**src/rtl/rf_scrubber_pkg.sv**
```systemverilog
// Shared types and helpers for the register-file background scrubber.
package rf_scrubber_pkg;

    // Default number of cycles between scrub slots
    localparam int SCRUB_PERIOD_DEF = 1024;

    // Register-file address (x0..x31)
    typedef logic [4:0] rf_add;

    // Scrubber FSM states
    typedef enum logic [1:0] {
        SCR_IDLE,
        SCR_REQ,
        SCR_SAMPLE,
        SCR_WAIT
    } scrub_fsm;

    // Walk range: x0 is hard-wired and never scrubbed
    localparam rf_add PTR_FIRST = 5'd1;
    localparam rf_add PTR_LAST  = 5'd31;

    // Next register to scrub, wrapping x31 back to x1
    function automatic rf_add ptr_advance(input rf_add p);
        return (p == PTR_LAST) ? PTR_FIRST : rf_add'(p + 5'd1);
    endfunction

endpackage

```
**src/rtl/rf_scrubber.sv**
```systemverilog
// Background register-file scrubber. Borrows the free RF read port 2 once per
// scrub slot, compares both replicas of one register, counts mismatches and
// waits for the correction module to go idle before moving to the next register.
module rf_scrubber
    import rf_scrubber_pkg::*;
#(
    parameter int PERIOD = SCRUB_PERIOD_DEF,
    parameter int CNT_W  = 8
) (
    input  logic             s_clk_i,
    input  logic             s_resetn_i,
    input  logic             s_en_i,
    input  logic             s_clr_i,
    input  logic             s_port_free_i,
    input  logic [31:0]      s_rd_val_i [2],
    input  logic             s_wb_we_i,
    input  rf_add            s_wb_add_i,
    input  logic             s_acm_busy_i,
    output logic             s_rd_req_o,
    output rf_add            s_rd_add_o,
    output logic [CNT_W-1:0] s_err_cnt_o,
    output logic             s_pass_o
);

    localparam int              TMR_W    = $clog2(PERIOD);
    localparam logic [TMR_W-1:0] TMR_LAST = TMR_W'(PERIOD - 1);

    scrub_fsm         state_reg, state_next;
    logic [TMR_W-1:0] timer_reg, timer_next, timer_inc;
    rf_add            ptr_reg, ptr_next;
    logic [CNT_W-1:0] cnt_reg, cnt_next;
    logic             wait_reg, wait_next;
    logic             pass_reg, pass_next;
    logic             advance;
    logic             cnt_inc;

    assign timer_inc = timer_reg + 1'b1;

    // FSM state register
    always_ff @(posedge s_clk_i or negedge s_resetn_i) begin
        if (!s_resetn_i) begin
            state_reg <= SCR_IDLE;
        end else begin
            state_reg <= state_next;
        end
    end

    // Slot timer, scrub pointer, wait flag, mismatch counter and pass pulse
    always_ff @(posedge s_clk_i or negedge s_resetn_i) begin
        if (!s_resetn_i) begin
            timer_reg <= '0;
            ptr_reg   <= PTR_FIRST;
            cnt_reg   <= '0;
            wait_reg  <= 1'b0;
            pass_reg  <= 1'b0;
        end else begin
            timer_reg <= timer_next;
            ptr_reg   <= ptr_next;
            cnt_reg   <= cnt_next;
            wait_reg  <= wait_next;
            pass_reg  <= pass_next;
        end
    end

    // Next-state and datapath update; disable overrides everything but clear
    always_comb begin
        state_next = state_reg;
        timer_next = timer_reg;
        ptr_next   = ptr_reg;
        cnt_next   = cnt_reg;
        wait_next  = 1'b0;
        pass_next  = 1'b0;
        advance    = 1'b0;
        cnt_inc    = 1'b0;

        case (state_reg)
            SCR_IDLE: begin
                // Slot fires when the incremented count reaches PERIOD-1
                if (timer_inc == TMR_LAST) begin
                    timer_next = '0;
                    state_next = SCR_REQ;
                end else begin
                    timer_next = timer_inc;
                end
            end
            SCR_REQ: begin
                if (s_port_free_i) begin
                    state_next = SCR_SAMPLE;
                end
            end
            SCR_SAMPLE: begin
                // A same-cycle writeback makes the read stale: retry the same register
                if (s_wb_we_i && (s_wb_add_i == ptr_reg)) begin
                    state_next = SCR_REQ;
                end else if (s_rd_val_i[0] != s_rd_val_i[1]) begin
                    cnt_inc    = 1'b1;
                    state_next = SCR_WAIT;
                end else begin
                    advance    = 1'b1;
                    state_next = SCR_IDLE;
                end
            end
            SCR_WAIT: begin
                // First cycle only arms the flag so the correction module gets time to react
                wait_next = 1'b1;
                if (wait_reg && !s_acm_busy_i) begin
                    advance    = 1'b1;
                    state_next = SCR_IDLE;
                end
            end
            default: begin
                state_next = SCR_IDLE;
            end
        endcase

        if (advance) begin
            ptr_next  = ptr_advance(ptr_reg);
            pass_next = (ptr_reg == PTR_LAST);
        end

        if (!s_en_i) begin
            state_next = SCR_IDLE;
            timer_next = '0;
            ptr_next   = ptr_reg;
            wait_next  = 1'b0;
            pass_next  = 1'b0;
            cnt_inc    = 1'b0;
        end

        if (s_clr_i) begin
            cnt_next = '0;
        end else if (cnt_inc && (cnt_reg != {CNT_W{1'b1}})) begin
            cnt_next = cnt_reg + 1'b1;
        end
    end

    // Outputs: port request only while asking, address always tracks the pointer
    always_comb begin
        s_rd_req_o  = (state_reg == SCR_REQ);
        s_rd_add_o  = ptr_reg;
        s_err_cnt_o = cnt_reg;
        s_pass_o    = pass_reg;
    end

endmodule

```
**config.mk**
```make
export PLATFORM = asap7
export DESIGN_NAME = rf_scrubber
export DESIGN_NICKNAME = d
export VERILOG_FILES = /design/src/rtl/rf_scrubber_pkg.sv /design/src/rtl/rf_scrubber.sv
export SDC_FILE = /design/constraint.sdc
export NUM_CORES = 1
export LEC_CHECK = 0
export BUFFER_PORTS_ARGS = -buffer_cell BUFx2_ASAP7_75t_R
export CAP_MARGIN = 20
export CORE_MARGIN = 1
export CORE_UTILIZATION = 50
export CORNER = WC
export CTS_CLUSTER_SIZE = 20
export DETAILED_ROUTE_END_ITERATION = 7
export PLACE_DENSITY_LB_ADDON = 0.12
export SKIP_LAST_GASP = 1
export SLEW_MARGIN = 30
export SYNTH_ARGS = -nofsm -noshare
export SYNTH_HDL_FRONTEND = slang
export SYNTH_SLANG_ARGS = --single-unit
```
**constraint.sdc**
```tcl
# times in ps, capacitances in fF
create_clock -name s_clk_i -period 1240 [get_ports s_clk_i]
set_input_delay 248 -clock s_clk_i [delete_from_list [all_inputs] [get_ports s_clk_i]]
set_output_delay 248 -clock s_clk_i [all_outputs]
set_load 1 [all_outputs]
```
**asap7_excerpts/config.mk**
```make
# From asap7/config.mk (excerpt)
# The design's config.mk overrides what is set with ?=.
export DONT_USE_CELLS          = *x1p*_ASAP7* *xp*_ASAP7*
export DONT_USE_CELLS          += SDF* ICG*
export PLACE_DENSITY ?= 0.60
export MIN_ROUTING_LAYER       ?= M2
export MIN_CLK_ROUTING_LAYER   ?= M4
export MAX_ROUTING_LAYER       ?= M7
```
**asap7_excerpts/tech.lef**
```lef
# From asap7/lef/asap7_tech_1x_201209.lef (excerpt)
LAYER M2
  TYPE ROUTING ;
  DIRECTION HORIZONTAL ;
  WIDTH 0.018 ;
  PITCH 0.045 0.036 ;
END M2
LAYER M3
  TYPE ROUTING ;
  DIRECTION VERTICAL ;
  PITCH 0.036 ;
  WIDTH 0.018 ;
END M3
LAYER M4
  TYPE ROUTING ;
  DIRECTION HORIZONTAL ;
  PITCH 0.048 ;
  WIDTH 0.024 ;
END M4
LAYER M5
  TYPE ROUTING ;
  DIRECTION VERTICAL ;
  PITCH 0.048 ;
  WIDTH 0.024 ;
END M5
LAYER M6
  TYPE ROUTING ;
  DIRECTION HORIZONTAL ;
  PITCH 0.064 ;
  WIDTH 0.032 ;
END M6
LAYER M7
  TYPE ROUTING ;
  DIRECTION VERTICAL ;
  PITCH 0.064 ;
  WIDTH 0.032 ;
  TYPE ROUTING ;
  DIRECTION VERTICAL ;
END M7
# From asap7/lef/asap7sc7p5t_28_R_1x_220121a.lef (excerpt)
SITE asap7sc7p5t
  CLASS CORE ;
  SIZE 0.054 BY 0.270 ;
END asap7sc7p5t
```
**asap7_excerpts/setRC.tcl**
```tcl
# From asap7/setRC.tcl (excerpt)
# Resistance in kohm and capacitance in fF, per um of wire. Final timing uses extracted values instead.
set_layer_rc -layer M2 -resistance 4.62311E-02 -capacitance 1.84542E-01
set_layer_rc -layer M3 -resistance 3.63251E-02 -capacitance 1.53955E-01
set_layer_rc -layer M4 -resistance 2.03083E-02 -capacitance 1.89434E-01
set_layer_rc -layer M5 -resistance 1.93005E-02 -capacitance 1.71593E-01
set_layer_rc -layer M6 -resistance 1.18619E-02 -capacitance 1.76146E-01
set_layer_rc -layer M7 -resistance 1.25311E-02 -capacitance 1.47030E-01
set_wire_rc -signal -resistance 3.23151E-02 -capacitance 1.73323E-01
set_wire_rc -clock -resistance 5.13971E-02 -capacitance 1.44549E-01
```
**asap7_excerpts/cells.lib**
```liberty
/* Excerpt of the cell library that the flow read, with its values unchanged. Cells: for some kinds
   of gate, the type with the most total area after synthesis of the first run. Some cells of the
   worst setup path after layout of the first run are included. Some of that path's arcs have their
   delay table, in full. The other tables are samples, cut to their first index points. Units and
   nominal conditions, the same in each file, are given once. Other cells, attributes and tables are
   omitted. */
/* asap7/lib/NLDM/asap7sc7p5t_AO_RVT_SS_nldm_211120.lib.gz */
library (asap7sc7p5t_AO_RVT_SS_nldm_211120) {
  delay_model : table_lookup;
  capacitive_load_unit (1,ff);
  leakage_power_unit : "1pW";
  time_unit : "1ps";
  voltage_unit : "1V";
  input_threshold_pct_fall : 50;
  input_threshold_pct_rise : 50;
  nom_temperature : 100;
  nom_voltage : 0.63;
  output_threshold_pct_fall : 50;
  output_threshold_pct_rise : 50;
  slew_lower_threshold_pct_fall : 10;
  slew_lower_threshold_pct_rise : 10;
  slew_upper_threshold_pct_fall : 90;
  slew_upper_threshold_pct_rise : 90;
  operating_conditions (PVT_0P63V_100C) {
    process : 1;
    temperature : 100;
    voltage : 0.63;
  }
  cell (AO21x1_ASAP7_75t_R) {
    area : 0.08748;
    leakage_power () {
      value : 1595.57;
    }
    pin (Y) {
      direction : output;
      function : "(A1 * A2) + (B)";
    }
    pin (A1) {
      direction : input;
      capacitance : 0.514506;
    }
    pin (A2) {
      direction : input;
      capacitance : 0.528252;
    }
    pin (B) {
      direction : input;
      capacitance : 0.529141;
    }
  }
}
/* asap7/lib/NLDM/asap7sc7p5t_INVBUF_RVT_SS_nldm_220122.lib.gz */
library (asap7sc7p5t_INVBUF_RVT_SS_nldm_211120) {
  lu_table_template (delay_template_7x7_x1) {
    variable_1 : input_net_transition;
    variable_2 : total_output_net_capacitance;
  }
  cell (BUFx2_ASAP7_75t_R) {
    area : 0.0729;
    pin (Y) {
      direction : output;
      function : "A";
      timing () {
        related_pin : "A";
        timing_sense : positive_unate;
        timing_type : combinational;
        cell_rise (delay_template_7x7_x1) {
          index_1 ("5, 10, 20, 40, 80, 160, 320");
          index_2 ("1.44, 2.88, 5.76, 11.52, 23.04, 46.08, 92.16");
          values ( \
            "24.4071, 29.7048, 39.3654, 58.0474, 95.0163, 168.819, 316.285", \
            "26.3042, 31.6256, 41.1868, 59.9505, 96.839, 170.67, 318.201", \
            "29.897, 35.1704, 44.8399, 63.53, 100.531, 174.337, 321.807", \
            "36.702, 41.9959, 51.6744, 70.2806, 107.291, 181.112, 328.579", \
            "46.8935, 52.3365, 62.1418, 80.8792, 117.768, 191.583, 339.081", \
            "60.9308, 66.7068, 76.5867, 95.437, 132.318, 205.994, 353.48", \
            "79.8397, 86.3696, 96.8407, 115.442, 152.355, 226.391, 373.977" \
          );
        }
      }
    }
    pin (A) {
      direction : input;
      capacitance : 0.5065;
    }
  }
}
/* asap7/lib/NLDM/asap7sc7p5t_SEQ_RVT_SS_nldm_220123.lib */
library (asap7sc7p5t_SEQ_RVT_SS_nldm_220123) {
  lu_table_template (delay_template_7x7) {
    variable_1 : input_net_transition;
    variable_2 : total_output_net_capacitance;
  }
  power_lut_template (passive_power_template_7x1) {
    variable_1 : input_transition_time;
  }
  cell (DFFASRHQNx1_ASAP7_75t_R) {
    area : 0.37908;
    leakage_power () {
      value : 4004.39;
    }
    pin (QN) {
      direction : output;
      function : "IQN";
      timing () {
        related_pin : "CLK";
        timing_sense : non_unate;
        timing_type : rising_edge;
        cell_fall (delay_template_7x7) {
          index_1 ("5, 10, 20, 40, 80, 160, 320");
          index_2 ("0.72, 1.44, 2.88, 5.76, 11.52, 23.04, 46.08");
          values ( \
            "80.3453, 89.6984, 103.894, 124.444, 157.11, 215.258, 327.35", \
            "82.1774, 91.5516, 105.75, 126.286, 158.988, 217.08, 329.112", \
            "85.879, 95.2297, 109.433, 129.978, 162.66, 220.817, 332.963", \
            "92.7843, 102.134, 116.347, 136.878, 169.595, 227.733, 339.94", \
            "103.8, 113.186, 127.4, 147.952, 180.674, 238.76, 350.848", \
            "119.48, 128.851, 143.06, 163.615, 196.357, 254.443, 366.515", \
            "141.763, 151.05, 165.217, 185.76, 218.484, 276.574, 388.898" \
          );
        }
      }
    }
    pin (CLK) {
      direction : input;
      capacitance : 0.433982;
      internal_power () {
        when : "(!D * !RESETN * !SETN * !QN)";
        rise_power (passive_power_template_7x1) {
          index_1 ("5, 10, 20");
          values ( \
            "0.212268, 0.210696, 0.208206" \
          );
        }
      }
    }
    pin (D) {
      direction : input;
      capacitance : 0.527811;
    }
    pin (RESETN) {
      direction : input;
      capacitance : 0.704025;
    }
    pin (SETN) {
      direction : input;
      capacitance : 1.02641;
    }
    ff (IQN,IQNN) {
      clear : "!SETN";
      clocked_on : "CLK";
      next_state : "!D";
      preset : "!RESETN";
    }
  }
}
/* asap7/lib/NLDM/asap7sc7p5t_SIMPLE_RVT_SS_nldm_211120.lib.gz */
library (asap7sc7p5t_SIMPLE_RVT_SS_nldm_211120) {
  lu_table_template (delay_template_7x7_x1) {
    variable_1 : input_net_transition;
    variable_2 : total_output_net_capacitance;
  }
  cell (AND2x2_ASAP7_75t_R) {
    area : 0.08748;
    pin (Y) {
      direction : output;
      function : "(A * B)";
      timing () {
        related_pin : "A";
        timing_sense : positive_unate;
        timing_type : combinational;
        cell_rise (delay_template_7x7_x1) {
          index_1 ("5, 10, 20, 40, 80, 160, 320");
          index_2 ("1.44, 2.88, 5.76, 11.52, 23.04, 46.08, 92.16");
          values ( \
            "28.3316, 34.0124, 44.018, 62.8871, 99.9702, 173.82, 321.398", \
            "29.7593, 35.4373, 45.4499, 64.3206, 101.411, 175.287, 322.839", \
            "32.3821, 38.0424, 48.0519, 66.9258, 104.02, 177.899, 325.455", \
            "37.2507, 42.8406, 52.8431, 71.8235, 108.918, 182.801, 330.359", \
            "44.7784, 50.621, 60.8046, 79.8156, 116.901, 190.783, 338.347", \
            "55.4536, 61.563, 71.9783, 91.0546, 128.687, 202.33, 349.725", \
            "69.5772, 76.2501, 87.1494, 106.332, 143.554, 217.55, 365.145" \
          );
        }
      }
    }
    pin (A) {
      direction : input;
      capacitance : 0.447496;
    }
    pin (B) {
      direction : input;
      capacitance : 0.490388;
    }
  }
  cell (AND3x1_ASAP7_75t_R) {
    area : 0.08748;
    leakage_power () {
      value : 1507.8;
    }
    pin (Y) {
      direction : output;
      function : "(A * B * C)";
    }
    pin (A) {
      direction : input;
      capacitance : 0.548668;
    }
    pin (B) {
      direction : input;
      capacitance : 0.511133;
    }
    pin (C) {
      direction : input;
      capacitance : 0.510343;
    }
  }
  cell (OR4x1_ASAP7_75t_R) {
    area : 0.10206;
    leakage_power () {
      value : 1032.95;
    }
    pin (Y) {
      direction : output;
      function : "(A) + (B) + (C) + (D)";
    }
    pin (A) {
      direction : input;
      capacitance : 0.553988;
    }
    pin (B) {
      direction : input;
      capacitance : 0.50988;
    }
    pin (C) {
      direction : input;
      capacitance : 0.505853;
    }
    pin (D) {
      direction : input;
      capacitance : 0.524946;
    }
  }
  cell (XOR2x2_ASAP7_75t_R) {
    area : 0.16038;
    leakage_power () {
      value : 3291.53;
    }
    pin (Y) {
      direction : output;
      function : "(A * !B) + (!A * B)";
    }
    pin (A) {
      direction : input;
      capacitance : 0.847255;
    }
    pin (B) {
      direction : input;
      capacitance : 0.901156;
    }
  }
}
```
**The excerpt's cells in the synthesized netlist of the first run**

Cells by type:

| cell | number | area (um2) |
|---|---|---|
| DFFASRHQNx1 | 27 | 10.235 |
| XOR2x2 | 40 | 6.415 |
| AO21x1 | 15 | 1.312 |
| OR4x1 | 12 | 1.225 |
| AND3x1 | 13 | 1.137 |
| AND2x2 | 9 | 0.787 |
| BUFx2 | 2 | 0.146 |
| types not in the excerpt (23) | 88 | 8.384 |
| total | 206 | 29.641 |

**Slew, load and delay along the final worst setup path of the first run**

Extracted parasitics: loads include the wires, and delays are computed at the effective capacitance, not at the whole load.

- Kind: register to output
- Clock arrival at the launching flip-flop: 77.2 ps

Arcs:

| cell | timing arc | edge in and out | wire delay to the input (ps) | slew at the input (ps) | load capacitance (fF) | arc delay (ps) | output arrival (ps) |
|---|---|---|---|---|---|---|---|
| DFFASRHQNx1 | CLK->QN | rise->fall | 0.0 | 75.2 | 6.17 | 148.5 | 225.6 |
| INVx1 | A->Y | fall->rise | 0.7 | 93.3 | 1.15 | 34.0 | 260.4 |
| AND2x2 | A->Y | rise->rise | 0.1 | 41.2 | 1.54 | 37.8 | 298.2 |
| BUFx2 | A->Y | rise->rise | 0.2 | 21.4 | 1.11 | 29.1 | 327.6 |

- Arrival time: 327.7 ps
- Data required time: 992.0 ps
- Path slack: 664.3 ps

==> impl_metrics.py, run 1 <==
metrics = {
    "outcome": {
        "status": "complete, no violations",
    },
    "routing": {
        "remaining_drc_errors": 0,
        "ant_nets": 0,
        "routed_via_density": 6.135,
        "first_pass_iters": 3,
        "first_iter_violations": 51,
        "wl_per_cell_um": 1.549,
        "wirelength_um": 587,
        "vias": 2325,
    },
    "critical_path": {
        "r2r-start": "s_err_cnt_o[0]",
        "reg2reg_slack_ps": 724,
        "cp-start-kind": "flop",
        "rr_worst_depth": 6,
        "worstPathRequired_ps": 992,
        "worstSetupEndpointType": "output pin",
        "cp_slowest_cell": "DFFASRHQNx1",
        "crit_type": "flop to output pin",
        "cp_slowest_stage_delay_ps": 148,
        "arrival_ps": 328,
        "worstPathMaxFanout": 8,
        "r2r_end": "s_err_cnt_o[6]",
        "path_cells": "INVx1 -> AND2x2 -> BUFx2",
    },
    "yosys": {
        "synth_top_area_cell": "DFFASRHQNx1",
        "synth_compound_area_frac": 0.1274,
        "synth_comb_area_leader": "simple AND/OR/NAND/NOR gates",
        "ys_seq_elements": 27,
        "synthXorXnorAreaFrac": 0.2386,
        "avgSynthCellArea_um2": 0.1439,
        "ys_seq_area_frac": 0.3453,
        "synthAdderAreaFrac": 0,
        "syn_area_um2": 29.64,
        "yosysMostFrequentCell": "XOR2x2",
        "synth_common_cells": "40 x XOR2x2, 27 x DFFASRHQNx1, 21 x INVx1",
        "syn_inst": 206,
        "synth_ff_type": "DFFASRHQNx1",
        "yosysWarnings": 1,
        "synth_area_leaders": "DFFASRHQNx1 35%, XOR2x2 22%, AO21x1 4.4%",
        "ys_async_sr_fraction": 1.000,
        "synthSimpleGateAreaFrac": 0.2474,
        "yosysTopAreaCellShare": 0.3453,
        "ys_types": 30,
    },
    "hold_path": {
        "holdPathEnd": "s_err_cnt_o[7]",
        "hp-start": "s_err_cnt_o[7]",
        "hold_depth": 1,
        "hold_class": "flop to flop",
    },
    "final_layout": {
        "antennaDiodeCount": 0,
        "largest_reg_flops": 10,
        "drive_gt1_frac": 0.4923,
        "nets": 400,
        "postLayoutCoreUtil": 0.6730,
        "final_area_um2": 39.02,
        "area_delta_synth_final_pct": 31.63,
    },
    "job": {
        "cap_violations": 0,
    },
    "timing": {
        "period_needed_ps": 575.7,
        "max_slew_margin": 0.4311,
        "report.final.slew_viol_count": 0,
        "worst_pin_slew_ps": 182.0,
        "finalSetupTns_ps": 0,
        "fin_worst_skew_ps": 10.04,
        "setup_viol": 0,
        "fmax_mhz": 1737,
        "hold_violations": 0,
        "rsz0062_at_grt": "false",
        "finalCritPeriodShare": 0.4643,
    },
    "clock_network": {
        "cts-buffers-inserted": 3,
        "htreeDepth": 1,
        "clk_path_buf_depth": 2,
        "cts.repair.resized": 0,
        "clk_latency_ps": 78,
        "clkTransAtPathRegs_ps": 75,
        "numClockSinks": 27,
        "cts_tree": "built",
        "holdBufCountCts": 0,
        "cts_root_buf": "BUFx2",
        "postCtsSetupBuffers": 0,
    },
    "pwr": {
        "vdd.ir_drop.worst_v": 0.0004005,
        "p_per_area_nw_per_um2": 970.7,
        "p_leak_uw": 0.3929,
        "fin_total_pwr_uw": 37.87,
    },
    "die": {
        "rows": 28,
        "core-area_um2": 57.97,
        "top_level_ports": 91,
        "start_util": 0.5113,
        "die_area_um2": 94.07,
        "die_width_um": 9.699,
        "fp.dieH_um": 9.699,
    },
    "placed_design": {
        "place_area_um2": 38.71,
        "hpwl_um": 512.2,
        "place_congestion": 0.5347,
        "io_buffers": 90,
    },
    "global_route": {
        "first_global_vias": 2298,
        "grt_overflow": 0,
        "grt_max_degree": 28,
        "grt_usage": 0.07956,
        "grt_pass1_wl_um": 994,
    },
}
how the worst max path moves through the flow:
stage / startpoint / endpoint / cells past startpoint / slack, ps
after floorplan: s_rd_val_i[29] / s_err_cnt_o[6] / 7 / 621
after global placement: s_rd_val_i[29] / s_rd_add_o[4] / 7 / 590
after detailed placement: s_rd_val_i[29] / s_err_cnt_o[6] / 7 / 587
after CTS: state_reg[0] / s_rd_req_o / 3 / 662
after global routing: state_reg[0] / s_rd_req_o / 3 / 648
final: state_reg[0] / s_rd_req_o / 3 / 664
cells by family (layout without fill, tap and decap cells):
kind of cell / after synthesis / count (layout)
other cells: 1 / 27
xor+xnor: 44 / 44
buf+inv: 24 / 115
simple gates: 76 / 76
compound gates: 34 / 34
flops: 27 / 27
layer usage:
metal  wire [µm]  track usage  vias up
M1             -            -      906
M2           187       0.1525     1180
M3           254       0.1474      155
M4            54      0.02952       84
M5            90      0.06552        0
M6             0            0        0
M7             0            0        -
cell usage in the layout, fill, tap and decap left out, types with 9 or more instances in the layout:
cell type,n
BUFx2,93
XOR2x2,40
DFFASRHQNx1,27
TIEHIx1,27
INVx1,21
AO21x1,15
AND3x1,13
NAND2x1,13
OR4x1,12
OR3x1,10
AND2x2,9
cell type report:
type / count / area (µm²)
inverters: 21 / 0.9185
repair buffers: 90 / 6.561
clock buffers: 3 / 0.2187
well taps: 56 / 1.633
tie cells: 27 / 1.181
flip-flops and latches: 27 / 10.24
clock inverters: 1 / 0.08748
multi-input cells: 154 / 18.18
fillers: 340 / 18.95
through the flow:
step / worst slack, ps / hold slack [ps] / cells
final: 664.3 / 89.68 / 379
after global routing: 648.3 / 93.60 / 379
after CTS: 661.6 / 90.55 / 379
after detailed placement: 587.2 / 93.43 / 375
after global placement: 589.5 / 92.27 / 375
after floorplan: 620.7 / 84.56 / 232
power by group:
part           total, µW  internal (µW)  switching, µW
Clock               8.59           2.34           6.25
Combinational       14.6           8.54           5.74
Sequential          14.7           13.4           1.17
critical path, delay by kind of cell (launching register included):
family | cells | cell delay (ps)
and+or+nand+nor | 1 | 38
buffers and inverters | 2 | 63
DFF | 1 | 148
No activity file was read; power rests on OpenSTA's default activity.
==> inputs of run 2 (changes only) <==
--- a/config.mk
+++ b/config.mk
@@ -5,6 +5,7 @@
 export SDC_FILE = /design/constraint.sdc
 export NUM_CORES = 1
 export LEC_CHECK = 0
+export ABC_AREA = 1
 export BUFFER_PORTS_ARGS = -buffer_cell BUFx2_ASAP7_75t_R
 export CAP_MARGIN = 20
 export CORE_MARGIN = 1
==> constraint.sdc (replaced) <==
# times in ps, capacitances in fF
create_clock -name s_clk_i -period 560 [get_ports s_clk_i]
set_input_delay 112 -clock s_clk_i [delete_from_list [all_inputs] [get_ports s_clk_i]]
set_output_delay 112 -clock s_clk_i [all_outputs]
set_load 1 [all_outputs]
==> impl_metrics.py, run 2 <==
metrics = {
    "outcome": {
        "status": "complete, no violations",
    },
    "yosys": {
        "ys_seq_area_frac": 0.2884,
        "syn_area_um2": 35.49,
        "synth_area_leaders": "DFFASRHQNx1 29%, XNOR2x1 16%, NAND2x1 11%",
        "syn_inst": 265,
        "ys_seq_elements": 27,
        "yosysTopAreaCellShare": 0.2884,
        "synth_top_area_cell": "DFFASRHQNx1",
        "synth_ff_type": "DFFASRHQNx1",
        "ys_async_sr_fraction": 1.000,
        "synth_common_cells": "44 x NAND2x1, 34 x INVx1, 33 x NOR2x1",
        "yosysMostFrequentCell": "NAND2x1",
        "avgSynthCellArea_um2": 0.1339,
        "ys_types": 25,
        "yosysWarnings": 1,
    },
    "routing": {
        "routed_via_density": 5.400,
        "first_pass_iters": 2,
        "ant_nets": 0,
        "vias": 2403,
        "wirelength_um": 589,
        "remaining_drc_errors": 0,
        "first_iter_violations": 43,
        "wl_per_cell_um": 1.324,
    },
    "critical_path": {
        "worstSetupEndpointType": "flop",
        "rr_worst_depth": 11,
        "crit_type": "flop to flop",
        "arrival_ps": 535,
        "cp-start-kind": "flop",
        "worstPathMaxFanout": 14,
        "worstPathRequired_ps": 606,
    },
    "timing": {
        "setup_ws_ps": 70.53,
        "finalSetupTns_ps": 0,
        "finalCritPeriodShare": 0.8741,
        "hold_violations": 0,
        "max_slew_margin": 0.4175,
        "report.final.slew_viol_count": 0,
        "fin_worst_skew_ps": 7.888,
        "setup_viol": 0,
        "rsz0062_at_grt": "false",
        "period_needed_ps": 489.5,
        "worst_pin_slew_ps": 186.4,
        "fmax_mhz": 2043,
    },
    "pwr": {
        "p_leak_uw": 0.4617,
        "p_per_area_nw_per_um2": 2785,
        "vdd.ir_drop.worst_v": 0.001045,
        "fin_total_pwr_uw": 125.5,
    },
    "placed_design": {
        "hpwl_um": 520.6,
        "place_congestion": 0.5631,
        "dp_slack_ps": 70.13,
        "io_buffers": 90,
    },
    "global_route": {
        "grt_usage": 0.06776,
        "grt_pass1_wl_um": 981,
        "first_global_vias": 2478,
        "grt_max_degree": 28,
        "grt_overflow": 0,
    },
    "final_layout": {
        "nFillCells": 392,
        "antennaDiodeCount": 0,
        "drive_gt1_frac": 0.3455,
        "nets": 462,
        "largest_reg_flops": 10,
        "area_delta_synth_final_pct": 26.95,
        "mostFrequentLayoutCell": "BUFx2",
        "final_cell_mix": "96 x BUFx2, 44 x NAND2x1, 34 x INVx1",
    },
    "die": {
        "start_util": 0.5234,
        "core-area_um2": 67.80,
        "die_area_um2": 108.7,
        "top_level_ports": 91,
        "rows": 30,
        "fp.dieH_um": 10.42,
        "die_width_um": 10.42,
    },
    "job": {
        "cap_violations": 0,
    },
    "clock_network": {
        "holdBufCountCts": 0,
        "clk_path_buf_depth": 2,
        "cts_tree": "built",
        "numClockSinks": 27,
        "clkTransAtPathRegs_ps": 69,
        "htreeDepth": 1,
        "cts_root_buf": "BUFx2",
        "clk_latency_ps": 75,
        "cts.repair.resized": 0,
        "cts-buffers-inserted": 3,
        "postCtsSetupBuffers": 0,
    },
    "hold_path": {
        "hold_class": "input pin to async pin",
    },
}
-- run 2: cell types whose count changed in the layout (fill, tap and decap cells not counted), moves of 10 or more --
cell / delta
AO21x1: -10
INVx1: +13
NAND2x1: +31
NOR2x1: +28
OAI21x1: +15
OR4x1: -12
XNOR2x1: +31
XOR2x2: -22
-- run 2: worst max-delay path: stages (launching register included) --
cell,delay (ps)
DFFASRHQNx1,130
INVx4,25
NAND2x2,31
NOR2x2,25
NAND2x2,32
NOR2x2,23
AND3x1,35
AND2x2,33
OAI21x1,17
BUFx3,62
NAND2x1,29
OAI21x1,15
-- run 2: final cells by class --
cell class | count | area (µm²) | area share
Sequential cell | 27 | 10.24 | 0.2272
Tap cell | 60 | 1.750 | 0.03883
Timing Repair Buffer | 93 | 6.794 | 0.1508
Clock buffer | 4 | 0.2916 | 0.006472
Tie cell | 27 | 1.181 | 0.02621
Inverter | 37 | 1.706 | 0.03786
Multi-Input combinational cell | 197 | 23.09 | 0.5126
-- run 2: layer usage --
layer	up-vias	wire, µm	global-route usage	part of all wire
M7	-	0	0	0
M2	1258	195	0.1239	0.33
M6	0	0	0	0
M5	0	39	0.03497	0.066
M4	31	91	0.04952	0.15
M3	137	262	0.1276	0.44
M1	977	-	-	-
-- run 2: cell families (layout without fill, tap and decap cells) --
group                     Yosys count  count (layout)  share of synthesized area
xor gates and xnor gates           50              50                     0.2391
other                               1              27                   0.001233
and+or+nand+nor                   117             117                     0.3168
buffers and inverters              40             134                    0.05957
DFF                                27              27                     0.2884
AOI/OAI and AO/OA                  30              30                    0.09491
-- run 2: worst paths after layout --
check | slack (ps) | startpoint | to
max in group asynchronous | 417 | s_resetn_i | s_rd_add_o[0]
min in group s_clk_i | 62 | s_acm_busy_i | state_reg[1]
worst max-delay path | 71 | s_err_cnt_o[0] | s_err_cnt_o[1]
worst max register to register | 71 | s_err_cnt_o[0] | s_err_cnt_o[1]
worst min register to register | 81 | timer_reg[4] | timer_reg[4]
worst min-delay path | 56 | s_resetn_i | s_rd_add_o[3]
-- run 2: where the power goes --
group          internal (µW)  switching [µW]
Combinational           29.1            34.1
Sequential              36.0            7.25
Clock                   5.70            12.9
-- run 2: through the flow --
| stage | hold WS [ps] | cells | util | area, µm² |
|---|---|---|---|---|
| 3_5_place_dp | 82.74 | 441 | 0.6602 | 44.76 |
| 3_3_place_gp | 82.68 | 441 | 0.6602 | 44.76 |
| 4_1_cts | 57.37 | 445 | 0.6645 | 45.05 |
| 6_report | 55.97 | 445 | 0.6645 | 45.05 |
| 2_1_floorplan | 69.16 | 291 | - | 36.63 |
| 5_1_grt | 57.43 | 445 | 0.6645 | 45.05 |
